[src/rtl/lif_neuron.sv]
// Leaky integrate-and-fire neuron fed by 8-bit signed synapse weights.
// Spikes leave on a valid/ack handshake and are followed by a refractory period.
module lif_neuron #(
  parameter int POT_W         = 16,
  parameter int THRESHOLD     = 200,
  parameter int LEAK_SHIFT    = 3,
  parameter int V_RESET       = 0,
  parameter int REFRACT_TICKS = 2
) (
  input  logic             clk,
  input  logic             rst,
  input  logic             kill,
  input  logic [7:0]       weight_in,
  input  logic             weight_valid,
  output logic             weight_ready,
  input  logic             tick,
  output logic             spike_valid,
  input  logic             spike_ack,
  output logic [POT_W-1:0] potential,
  output logic [15:0]      spike_count,
  output logic [1:0]       state_out
);

  localparam logic [1:0] S_INT  = 2'd0;
  localparam logic [1:0] S_LEAK = 2'd1;
  localparam logic [1:0] S_FIRE = 2'd2;
  localparam logic [1:0] S_REFR = 2'd3;

  localparam int RW = (REFRACT_TICKS > 1) ? $clog2(REFRACT_TICKS + 1) : 1;

  localparam logic signed [POT_W:0]   P_MAX = {2'b00, {(POT_W-1){1'b1}}};
  localparam logic signed [POT_W-1:0] THR   = POT_W'(THRESHOLD);
  localparam logic [POT_W-1:0]        VRST  = POT_W'(V_RESET);
  localparam logic [RW-1:0]           R_INI = RW'(REFRACT_TICKS);

  logic [1:0]       state_q, state_d;
  logic [POT_W-1:0] pot_q, pot_d;
  logic             sv_q, sv_d;
  logic [15:0]      cnt_q, cnt_d;
  logic [RW-1:0]    ref_q, ref_d;
  logic             pend_q, pend_d;

  logic                    accept;
  logic                    tick_any;
  logic                    ack_ok;
  logic                    fire;
  logic signed [POT_W:0]   sum;
  logic signed [POT_W-1:0] leak_v;
  logic [POT_W-1:0]        sum_sat;

  assign weight_ready = (state_q == S_INT) || (state_q == S_REFR);
  assign accept       = weight_valid && weight_ready;
  assign tick_any     = tick || pend_q;
  assign ack_ok       = spike_ack && sv_q;

  assign sum    = $signed({1'b0, pot_q})
                + $signed({{(POT_W-7){weight_in[7]}}, weight_in});
  assign leak_v = $signed(pot_q) - ($signed(pot_q) >>> LEAK_SHIFT);
  assign fire   = leak_v >= THR;

  // Potential lives in [0, 2^(POT_W-1)-1]; the extra sum bit catches both ends.
  always_comb begin
    sum_sat = sum[POT_W-1:0];
    if (sum < 0)
      sum_sat = '0;
    else if (sum > P_MAX)
      sum_sat = P_MAX[POT_W-1:0];
  end

  always_ff @(posedge clk or negedge rst) begin
    if (!rst) begin
      state_q <= S_INT;
      pot_q   <= '0;
      sv_q    <= 1'b0;
      cnt_q   <= '0;
      ref_q   <= '0;
      pend_q  <= 1'b0;
    end else begin
      state_q <= state_d;
      pot_q   <= pot_d;
      sv_q    <= sv_d;
      cnt_q   <= cnt_d;
      ref_q   <= ref_d;
      pend_q  <= pend_d;
    end
  end

  always_comb begin
    state_d = state_q;
    if (kill) begin
      state_d = S_INT;
    end else begin
      unique case (state_q)
        S_INT:   if (tick_any) state_d = S_LEAK;
        S_LEAK:  state_d = fire ? S_FIRE : S_INT;
        S_FIRE:  if (ack_ok)
                   state_d = (REFRACT_TICKS == 0) ? S_INT : S_REFR;
        S_REFR:  if (tick_any && ref_q <= RW'(1)) state_d = S_INT;
        default: state_d = S_INT;
      endcase
    end
  end

  always_comb begin
    pot_d  = pot_q;
    sv_d   = sv_q;
    cnt_d  = cnt_q;
    ref_d  = ref_q;
    pend_d = pend_q;
    if (kill) begin
      pot_d  = '0;
      sv_d   = 1'b0;
      cnt_d  = '0;
      ref_d  = '0;
      pend_d = 1'b0;
    end else begin
      unique case (state_q)
        S_INT: begin
          if (accept)   pot_d  = sum_sat;
          if (tick_any) pend_d = 1'b0;
        end
        S_LEAK: begin
          pend_d = tick;
          if (fire) begin
            pot_d = VRST;
            sv_d  = 1'b1;
            if (cnt_q != 16'hFFFF) cnt_d = cnt_q + 16'd1;
          end else begin
            pot_d = leak_v;
          end
        end
        S_FIRE: begin
          if (tick) pend_d = 1'b1;
          if (ack_ok) begin
            sv_d  = 1'b0;
            ref_d = R_INI;
          end
        end
        S_REFR: begin
          // Weights accepted here are dropped on purpose.
          if (tick_any) begin
            pend_d = 1'b0;
            if (ref_q != '0) ref_d = ref_q - RW'(1);
          end
        end
        default: ;
      endcase
    end
  end

  assign potential   = pot_q;
  assign spike_valid = sv_q;
  assign spike_count = cnt_q;
  assign state_out   = state_q;

endmodule

[config.mk]
export PLATFORM = asap7
export DESIGN_NAME = lif_neuron
export DESIGN_NICKNAME = d
export VERILOG_FILES = /design/src/rtl/lif_neuron.sv
export SDC_FILE = /design/constraint.sdc
export NUM_CORES = 1
export LEC_CHECK = 0
export BUFFER_PORTS_ARGS = -buffer_cell BUFx2_ASAP7_75t_R
export CAP_MARGIN = 30
export CORE_MARGIN = 1
export CORE_UTILIZATION = 55
export CORNER = TC
export DETAILED_ROUTE_END_ITERATION = 7
export PLACE_DENSITY = 0.74
export SETUP_SLACK_MARGIN = 15.0
export SLEW_MARGIN = 20
export SYNTH_ARGS = -nofsm -noshare
export SYNTH_HDL_FRONTEND = slang
export SYNTH_SLANG_ARGS = --single-unit
[constraint.sdc]
# times in ps, capacitances in fF
create_clock -name clk -period 660 [get_ports clk]
set_input_delay 132 -clock clk [delete_from_list [all_inputs] [get_ports clk]]
set_output_delay 132 -clock clk [all_outputs]
set_load 2 [all_outputs]
==> flow_metrics.tcl, run 1 <==
set metrics [dict create \
    rsz0062_at_grt "false" \
    cts_tree "done" \
    hold_path.class "flip-flop to flip-flop" \
    async_reset_ff_frac 1.00 \
    clk_path_buf_depth 2 \
    fmax_ghz 1.85 \
    die_h_um 12.8 \
    crit_path_frequent_cell "OR3x1" \
    path_class "flip-flop to flip-flop" \
    yosysSeqAreaShare 0.226 \
    end_kind "flip-flop" \
    tightest_slew_ps 185 \
    ioPinCount 50 \
    clk_pin_slew_worst_paths_ps 26 \
    critical-path-max-stage-delay_ps 88 \
    cp-start-kind "flip-flop" \
    n_antenna_cell 0 \
    synth_seq_cells 38 \
    min_from "ref_q[0]$_DFFE_PN0P_" \
    gp_congestion 0.589 \
    p_leak_nw 51.7 \
    synth_ff_type "DFFASRHQNx1" \
    rrSetupSlack_ps 120 \
    whs_path_depth 1 \
    r2r-start "potential[3]$_DFFE_PN0P_" \
    r2r_end "spike_count[4]$_DFFE_PN0P_" \
    hold_buffers 0 \
    cap_violations 0 \
    pre_cts_ws_ps 127 \
    routed_via_density 7.91 \
    grt.overflow.total 0 \
    period_minus_slack_ps 540 \
    synth_top_cell_by_area "DFFASRHQNx1" \
    dp_hpwl_um 1060 \
    postCtsSetupRepairBufs 0 \
    grt_max_degree 39 \
    ir_drop_v 0.00304 \
    status "finished clean" \
    startpoint "potential[3]$_DFFE_PN0P_" \
    cts_root_buffer "BUFx4" \
    floorplan.initialDensity 0.565 \
    crit_fanout 25 \
    whs_endpoint "ref_q[0]$_DFFE_PN0P_" \
    finalNonFillerCells 645 \
    clk_latency_ps 58 \
    routed-via-count 5103 \
    synth_area_leaders "DFFASRHQNx1 (23%), XNOR2x2 (9.6%), OR3x1 (4.5%), AND2x2 (4.4%), OA211x2 (4.4%)" \
    drive_above_1_share 0.411 \
    ys_types 44 \
    rows 39 \
    core_area_um2 113 \
    cts_buffers 5 \
    fin_nets 582 \
    syn_area_um2 63.6 \
    skew_ps 4.01 \
    synth_warnings 1 \
    grt_pass1_vias 4571 \
    tns_ps 0 \
    whs_ps 61.5 \
    route.antenna.remaining_nets 0 \
    relSlewSlack 0.423 \
    synth_area_per_cell_um2 0.127 \
    post_cts_resized 0 \
    crit_chain "INVx2 > AND2x2 > FAx1 > MAJx2 > OA211x2 > OR4x1 > AO21x1 > AOI221x1 > AND4x2 > OR3x1 > BUFx3 > OR3x1 > AND3x1" \
    crit_slowest_cell "DFFASRHQNx1" \
    area_growth_pct 9.30 \
    grt.total_usage 0.103 \
    htree_levels 2 \
    first_pass_iters 4 \
    finalCritPeriodShare 0.818 \
    port_buffers 49 \
    routedWlPerCell_um 2.18 \
    drv_slew 0 \
    p_total_mw 0.697 \
    drtIter0Drc 129 \
    grt_pass1_wl_um 2210 \
    power_density_nw_per_um2 10000 \
    finalHoldViolCount 0 \
    drt-total-wl_um 1400 \
    cp_data_arrival_time_ps 580 \
    setup_ws_ps 120 \
    clock-sinks 38 \
    r2r_cells 13 \
    dp.cells 637 \
    synth_top_area_share 0.226 \
    drc_errors 0 \
    setup_viol 0 \
    cp.required_ps 700 \
    die-area_um2 163 \
    die_w_um 12.8 \
    synthCells 501 \
]
-- synth_stat cells, types with 3 or more instances --
master / instances
DFFASRHQNx1: 38
AO21x1: 30
OAI21x1: 23
AND3x1: 18
XOR2x2: 11
AO32x1: 7
BUFx2: 21
OR3x1: 33
AOI22x1: 3
INVx2: 5
AND2x2: 32
AO221x1: 12
AND4x1: 3
INVx1: 45
NOR3x1: 7
OR4x1: 6
AO22x1: 11
NAND3x1: 4
OA211x2: 24
AOI21x1: 6
OR2x2: 18
XNOR2x2: 38
OA22x2: 5
BUFx3: 7
NAND2x1: 22
OA21x2: 20
OA31x2: 6
MAJx2: 8
NOR2x1: 11
OR5x1: 8
-- through the flow --
step,util,area (µm²)
after global routing,0.618,69.6
after detailed placement,0.610,68.7
final,0.618,69.6
after CTS,0.618,69.6
after floorplan,-,65.3
after global placement,0.610,68.7
-- logic make-up (layout without fill, tap and decap cells) --
family	count (synthesis)	in the layout	synth area share
DFF	38	38	0.226
buffers and inverters	81	110	0.0770
adders and majority gates	10	10	0.0229
other	1	38	0.000687
and+or+nand+nor	165	165	0.247
xor gates and xnor gates	50	50	0.126
AOI/OAI and AO/OA	156	156	0.300
-- report_power, final --
part,switching (mW),internal (mW)
Combinational,0.263,0.282
Clock,0.0252,0.0200
Sequential,0.0400,0.0661
Total,0.328,0.369
-- placed cells by master, fill, tap and decap left out, types with 3 or more instances in the layout --
master,netlist,layout
AOI21x1,6,6
AND4x1,3,3
XOR2x2,11,11
TIEHIx1,1,38
MAJx2,8,8
NAND2x1,22,22
AO32x1,7,7
NOR3x1,7,7
AO221x1,12,12
NAND3x1,4,4
OA21x2,20,20
AO21x1,30,30
OR4x1,6,6
OAI21x1,23,23
AND2x2,32,32
OR2x2,18,18
OA22x2,5,5
XNOR2x2,38,38
AO22x1,11,11
BUFx4,0,5
DFFASRHQNx1,38,38
INVx1,45,45
NOR2x1,11,11
OA31x2,6,6
OR5x1,8,8
OA211x2,24,24
INVx2,5,5
OR3x1,33,33
AND3x1,18,18
BUFx2,21,49
AOI22x1,3,3
-- how the worst max path moves through the flow --
stage	end	slack, ps	cells after the start
6_report	spike_count[4]$_DFFE_PN0P_	120	13
5_1_grt	spike_count[4]$_DFFE_PN0P_	106	13
4_1_cts	spike_count[4]$_DFFE_PN0P_	126	13
3_5_place_dp	spike_count[4]$_DFFE_PN0P_	127	13
3_3_place_gp	spike_count[4]$_DFFE_PN0P_	138	13
2_1_floorplan	spike_count[5]$_DFFE_PN0P_	163	15
-- per-layer routing --
| metal | GRT usage | vias up | wire length, µm |
|---|---|---|---|
| M1 | - | 1882 | - |
| M2 | 0.241 | 2814 | 495 |
| M3 | 0.215 | 360 | 705 |
| M4 | 0.0238 | 43 | 166 |
| M5 | 0.0221 | 4 | 36 |
| M6 | 0 | 0 | 0 |
| M7 | 0 | - | 0 |
-- worst max-delay path, delay by kind of cell, from the launching register on --
family                   cells  cell delay [ps]
adder cells (fa/ha/maj)      2               65
AND/OR/NAND/NOR              6              195
buffers and inverters        2               77
AO/OA/AOI/OAI                3               89
flip-flops                   1               88
-- flip-flops by register name, indices dropped and copies added, names as in the netlist --
name / cells
ref_q: 2
state_out: 2
spike_valid: 1
spike_count: 16
pend_q: 1
potential: 16
-- final cells by class --
cell class,instances,area [µm²]
Multi-Input combinational cell,381,44.3
Fill cell,621,43.0
Sequential cell,38,14.4
Timing Repair Buffer,51,3.75
Inverter,51,2.35
Tap cell,78,2.27
Tie cell,38,1.66
Clock buffer,6,0.685
Clock inverter,2,0.146
No activity file was read; power rests on OpenSTA's default activity.
==> inputs of run 2 (changes only) <==
PLACE_DENSITY = 0.77   (was 0.74)
clock period = 490 ps   (was 660 ps; I/O delays follow)
==> run 2 against run 1 <==
Net effect:
- die area did not move
- non-clock buffer count grew 48
- worst hold slack worse by 2.1 ps
- first-iteration DRC count up 12%
- sequential power rose by 8%
- final area is 6.9% higher
- clock skew fell by 0.14 ps
- combinational power is 50% higher
- via count increased by 2.3%
- core utilization grew 4.3 points
==> flow_metrics.tcl, run 2 (synthesis gave the netlist of run 1 again) <==
set metrics [dict create \
    setup_viol 0 \
    die_h_um 12.8 \
    rows 39 \
    fmax_ghz 2.13 \
    floorplan.initialDensity 0.565 \
    drive_above_1_share 0.461 \
    setup_ws_ps 20.2 \
    tns_ps 0 \
    clock-sinks 38 \
    area_growth_pct 16.9 \
    clk_path_buf_depth 2 \
    cts_root_buffer "BUFx4" \
    die_w_um 12.8 \
    ir_drop_v 0.00402 \
    p_leak_nw 60.7 \
    stdcell_area_um2 74.4 \
    grt_pass1_wl_um 2240 \
    grt.overflow.total 0 \
    core_area_um2 113 \
    port_buffers 49 \
    finalNonFillerCells 694 \
    switching_share 0.460 \
    startpoint "potential[6]$_DFFE_PN0P_" \
    cp_data_arrival_time_ps 508 \
    routedWlPerCell_um 2.08 \
    final_common_cell "BUFx2" \
    die-area_um2 163 \
    wl_m2_um 487 \
    rrSetupSlack_ps 20 \
    cts_tree "done" \
    status "finished clean" \
    whs_ps 59.4 \
    drtIter0Drc 144 \
    cp-start-kind "flip-flop" \
    crit_fanout 12 \
    wl_m3_um 741 \
    relSlewSlack 0.435 \
    clk_latency_ps 58 \
    cts_buffers 5 \
    whs_path_depth 1 \
    cap_violations 0 \
    comb_power_share 0.829 \
    power_switching_mw 0.455 \
    tightest_slew_ps 181 \
    power_frac_clock 0.056 \
    wl_m4_um 173 \
    mostFrequentLayoutCells "BUFx2 (49), INVx1 (43), BUFx3 (42)" \
    p_total_mw 0.989 \
    cp.required_ps 528 \
    path_class "flip-flop to flip-flop" \
    first_pass_iters 4 \
    n_antenna_cell 0 \
    grt_max_degree 39 \
    dp_hpwl_um 1110 \
    hold_buffers 0 \
    fin_nets 631 \
    whs_endpoint "ref_q[0]$_DFFE_PN0P_" \
    grt_pass1_vias 4696 \
    drv_slew 0 \
    min_from "ref_q[0]$_DFFE_PN0P_" \
    pre_cts_ws_ps 16.0 \
    rsz0062_at_grt "true" \
    drt-total-wl_um 1440 \
    final_util 0.661 \
    route.antenna.remaining_nets 0 \
    gp_congestion 0.603 \
    fill_cells 610 \
    finalHoldViolCount 0 \
    routed_via_density 7.52 \
    dpl_cell_area_um2 71.8 \
    r2r_cells 12 \
    hold_path.class "flip-flop to flip-flop" \
    r2r-start "potential[6]$_DFFE_PN0P_" \
    r2r_end "spike_count[13]$_DFFE_PN0P_" \
    finalCritPeriodShare 0.959 \
    clk_pin_slew_worst_paths_ps 25 \
    drc_errors 0 \
    grt.total_usage 0.104 \
    ioPinCount 50 \
    power_density_nw_per_um2 13300 \
    skew_ps 3.87 \
    dp.cells 668 \
    htree_levels 2 \
    routed-via-count 5219 \
    power.internal_mw 0.534 \
    period_minus_slack_ps 470 \
    pwr-share-seq 0.115 \
    end_kind "flip-flop" \
]
## run 2: cell types whose count changed in the layout (fill, tap and decap cells not counted)
cell / before / now
BUFx3: 2 / 42
BUFx6f: 0 / 7
INVx4: 1 / 4
INVx1: 45 / 43
AND2x2: 32 / 31
AND2x4: 0 / 1
BUFx4f: 0 / 1
BUFx8: 1 / 0
OA211x2: 24 / 25
## run 2: power groups by stage
| stage | registers [mW] | clock network (mW) | logic (mW) |
|---|---|---|---|
| 3_5_place_dp | 0.118 | 0 | 0.785 |
| 5_1_grt | 0.116 | 0.0588 | 0.849 |
| 6_report | 0.114 | 0.0551 | 0.820 |
| 4_1_cts | 0.116 | 0.0555 | 0.788 |
| 3_3_place_gp | 0.118 | 0 | 0.780 |
| 2_1_floorplan | 0.103 | 0 | 0.701 |
## run 2: worst max path at each step
stage                                  endpoint
finish              spike_count[13]$_DFFE_PN0P_
global route         spike_count[4]$_DFFE_PN0P_
CTS                   potential[14]$_DFFE_PN0P_
detailed placement   spike_count[4]$_DFFE_PN0P_
global placement       potential[4]$_DFFE_PN0P_
floorplan             potential[14]$_DFFE_PN0P_
## run 2: layout make-up
cell class	count	area (µm²)	area share
multi-input cells	382	44.5	0.598
flip-flops and latches	38	14.4	0.194
repair buffers	99	8.38	0.113
inverters	51	2.42	0.0325
well taps	78	2.27	0.0306
tie cells	38	1.66	0.0223
clock buffers	5	0.510	0.00686
clock inverters	3	0.248	0.00333
## run 2: critical path: stages, from the launching register on
cell and delay (ps):
DFFASRHQNx1 83, BUFx3 33, XOR2x2 28, AO21x1 27
AO21x1 27, AO211x2 32, AO21x1 23, AO22x1 39
OR3x1 40, OR3x1 40, BUFx4f 31, OR3x1 33
AOI21x1 13
## run 2: what timing repair did
item                                    in CTS  in global routing
endpoints found under the setup margin       1                 18
setup buffers                                1                 15
gates cloned                                 0                  2
resized for setup                            0                  6
pin swaps                                    0                  4
## run 2: routing by layer
metal | up-vias | global-route usage | share of wire
M2 | 2844 | 0.235 | 0.34
M1 | 1983 | - | -
M3 | 344 | 0.223 | 0.51
M6 | 0 | 0 | 0
M7 | - | 0 | 0
M4 | 48 | 0.0219 | 0.12
M5 | 0 | 0.0218 | 0.027
==> inputs of run 3 (changes only) <==
CORE_MARGIN = 3   (was 1)
GPL_ROUTABILITY_DRIVEN = 0   (was not set)
==> run 3 against run 2 <==
Net effect:
- core utilization increased by 1.7 points
- clock skew increased by 0.82 ps
- highest routed layer unchanged
- non-clock buffer count up 1
- clock power increased by 7.6%
- sequential share of layout area about the same
- combinational power grew 0.7%
- sequential cell count did not move
- worst setup slack better by 1.7 ps
- first-iteration DRC count is 49% higher
==> flow_metrics.tcl, run 3 (synthesis gave the netlist of run 1 again) <==
set metrics [dict create \
    power_density_nw_per_um2 13400 \
    p_total_mw 0.996 \
    r2r-start "potential[3]$_DFFE_PN0P_" \
    routedWlPerCell_um 2.23 \
    drt-total-wl_um 1540 \
    die-area_um2 281 \
    clk_path_buf_depth 2 \
    cts_tree "done" \
    die_h_um 16.8 \
    drive_above_1_share 0.462 \
    tns_ps 0 \
    final_common_cell "BUFx2" \
    endpoint "potential[14]$_DFFE_PN0P_" \
    clk_pin_slew_worst_paths_ps 24 \
    floorplan.initialDensity 0.580 \
    multi_input_area_um2 44.5 \
    cp.required_ps 529 \
    grt_max_degree 39 \
    drc_errors 0 \
    route.antenna.remaining_nets 0 \
    finalCritPeriodShare 0.955 \
    grt_pass1_vias 4645 \
    cts_root_buffer "BUFx4" \
    tightest_slew_ps 165 \
    mostFrequentLayoutCells "BUFx2 (49), BUFx3 (45), INVx1 (44)" \
    hold_path.class "flip-flop to flip-flop" \
    routed_via_density 7.65 \
    fin_nets 632 \
    drv_slew 0 \
    ff_latch_area_um2 14.4 \
    relSlewSlack 0.484 \
    routed-via-count 5304 \
    htree_levels 2 \
    dp_hpwl_um 1200 \
    port_buffers 49 \
    cp_data_arrival_time_ps 507 \
    rrSetupSlack_ps 22 \
    core_area_um2 110 \
    setup_viol 0 \
    cap_violations 0 \
    finalNonFillerCells 693 \
    period_minus_slack_ps 468 \
    status "finished clean" \
    cts_buffers 5 \
    cp-start-kind "flip-flop" \
    die_w_um 16.8 \
    clock-sinks 38 \
    crit_fanout 6 \
    grt.overflow.total 0 \
    rsz0062_at_grt "false" \
    drtIter0Drc 214 \
    skew_ps 4.69 \
    grt_pass1_wl_um 2330 \
    r2r_cells 12 \
    fmax_ghz 2.14 \
    path_class "flip-flop to flip-flop" \
    p_leak_nw 60.5 \
    clk_latency_ps 58 \
    rows 38 \
    area_growth_pct 16.8 \
    dp.cells 666 \
    first_pass_iters 4 \
    end_kind "flip-flop" \
    r2r_end "potential[14]$_DFFE_PN0P_" \
    ir_drop_v 0.00471 \
    fill_cells 589 \
    grt.total_usage 0.0619 \
    ioPinCount 50 \
    n_antenna_cell 0 \
    hold_buffers 0 \
    startpoint "potential[3]$_DFFE_PN0P_" \
    finalHoldViolCount 0 \
]
## run 3: critical path, stage by stage (launching register included)
cell and delay [ps]:
DFFASRHQNx1 75, INVx4 13, AND2x4 21, FAx1 22, MAJx2 37, OA211x2 42
OR4x1 47, AO21x1 30, AOI221x1 18, AND4x2 45, OA211x2 43, AND3x1 29
OA31x2 27
## run 3: layout make-up
type / count / area share
Multi-Input combinational cell: 382 / 0.598
Clock buffer: 6 / 0.00922
Inverter: 51 / 0.0324
Sequential cell: 38 / 0.194
Tap cell: 76 / 0.0298
Tie cell: 38 / 0.0224
Timing Repair Buffer: 100 / 0.112
Clock inverter: 2 / 0.00196
## run 3: power by group
part / total, mW / switching (mW) / internal [mW]
Clock: 0.0593 / 0.0323 / 0.0270
Combinational: 0.826 / 0.401 / 0.426
Sequential: 0.111 / 0.0218 / 0.0889
## run 3: worst min-delay path by stage
stage	start	end	slack (ps)	cells past startpoint
finish	ref_q[0]$_DFFE_PN0P_	ref_q[0]$_DFFE_PN0P_	61	1
global route	ref_q[0]$_DFFE_PN0P_	ref_q[0]$_DFFE_PN0P_	62	1
CTS	ref_q[0]$_DFFE_PN0P_	ref_q[0]$_DFFE_PN0P_	61	1
detailed placement	ref_q[0]$_DFFE_PN0P_	ref_q[0]$_DFFE_PN0P_	62	1
global placement	ref_q[0]$_DFFE_PN0P_	ref_q[0]$_DFFE_PN0P_	60	1
floorplan	ref_q[0]$_DFFE_PN0P_	ref_q[0]$_DFFE_PN0P_	58	1
## run 3: what timing repair did
action / CTS / global route
endpoints found under the hold margin: 0 / 0
resized for setup: 0 / 4
pin swaps: 0 / 3
setup endpoints to repair: 2 / 9
setup buffers: 1 / 16
gates cloned: 0 / 2
## run 3: stage by stage
| stage | worst slack (ps) | hold slack (ps) | utilization | area [µm²] |
|---|---|---|---|---|
| after floorplan | 16.2 | 57.9 | - | 65.4 |
| after global placement | 21.0 | 59.8 | 0.654 | 71.7 |
| after detailed placement | 12.5 | 61.8 | 0.654 | 71.7 |
| after CTS | 19.6 | 61.0 | 0.662 | 72.6 |
| after global routing | 14.7 | 61.9 | 0.678 | 74.4 |
| final | 22.0 | 60.7 | 0.678 | 74.4 |
## run 3: metal layers
layer | GRT usage | vias to the layer above | wire, µm
M7 | 0 | - | 0
M6 | 0 | 0 | 0
M5 | 0.0137 | 0 | 43
M4 | 0.0193 | 49 | 218
M3 | 0.129 | 388 | 766
M2 | 0.137 | 2883 | 514
M1 | - | 1984 | -
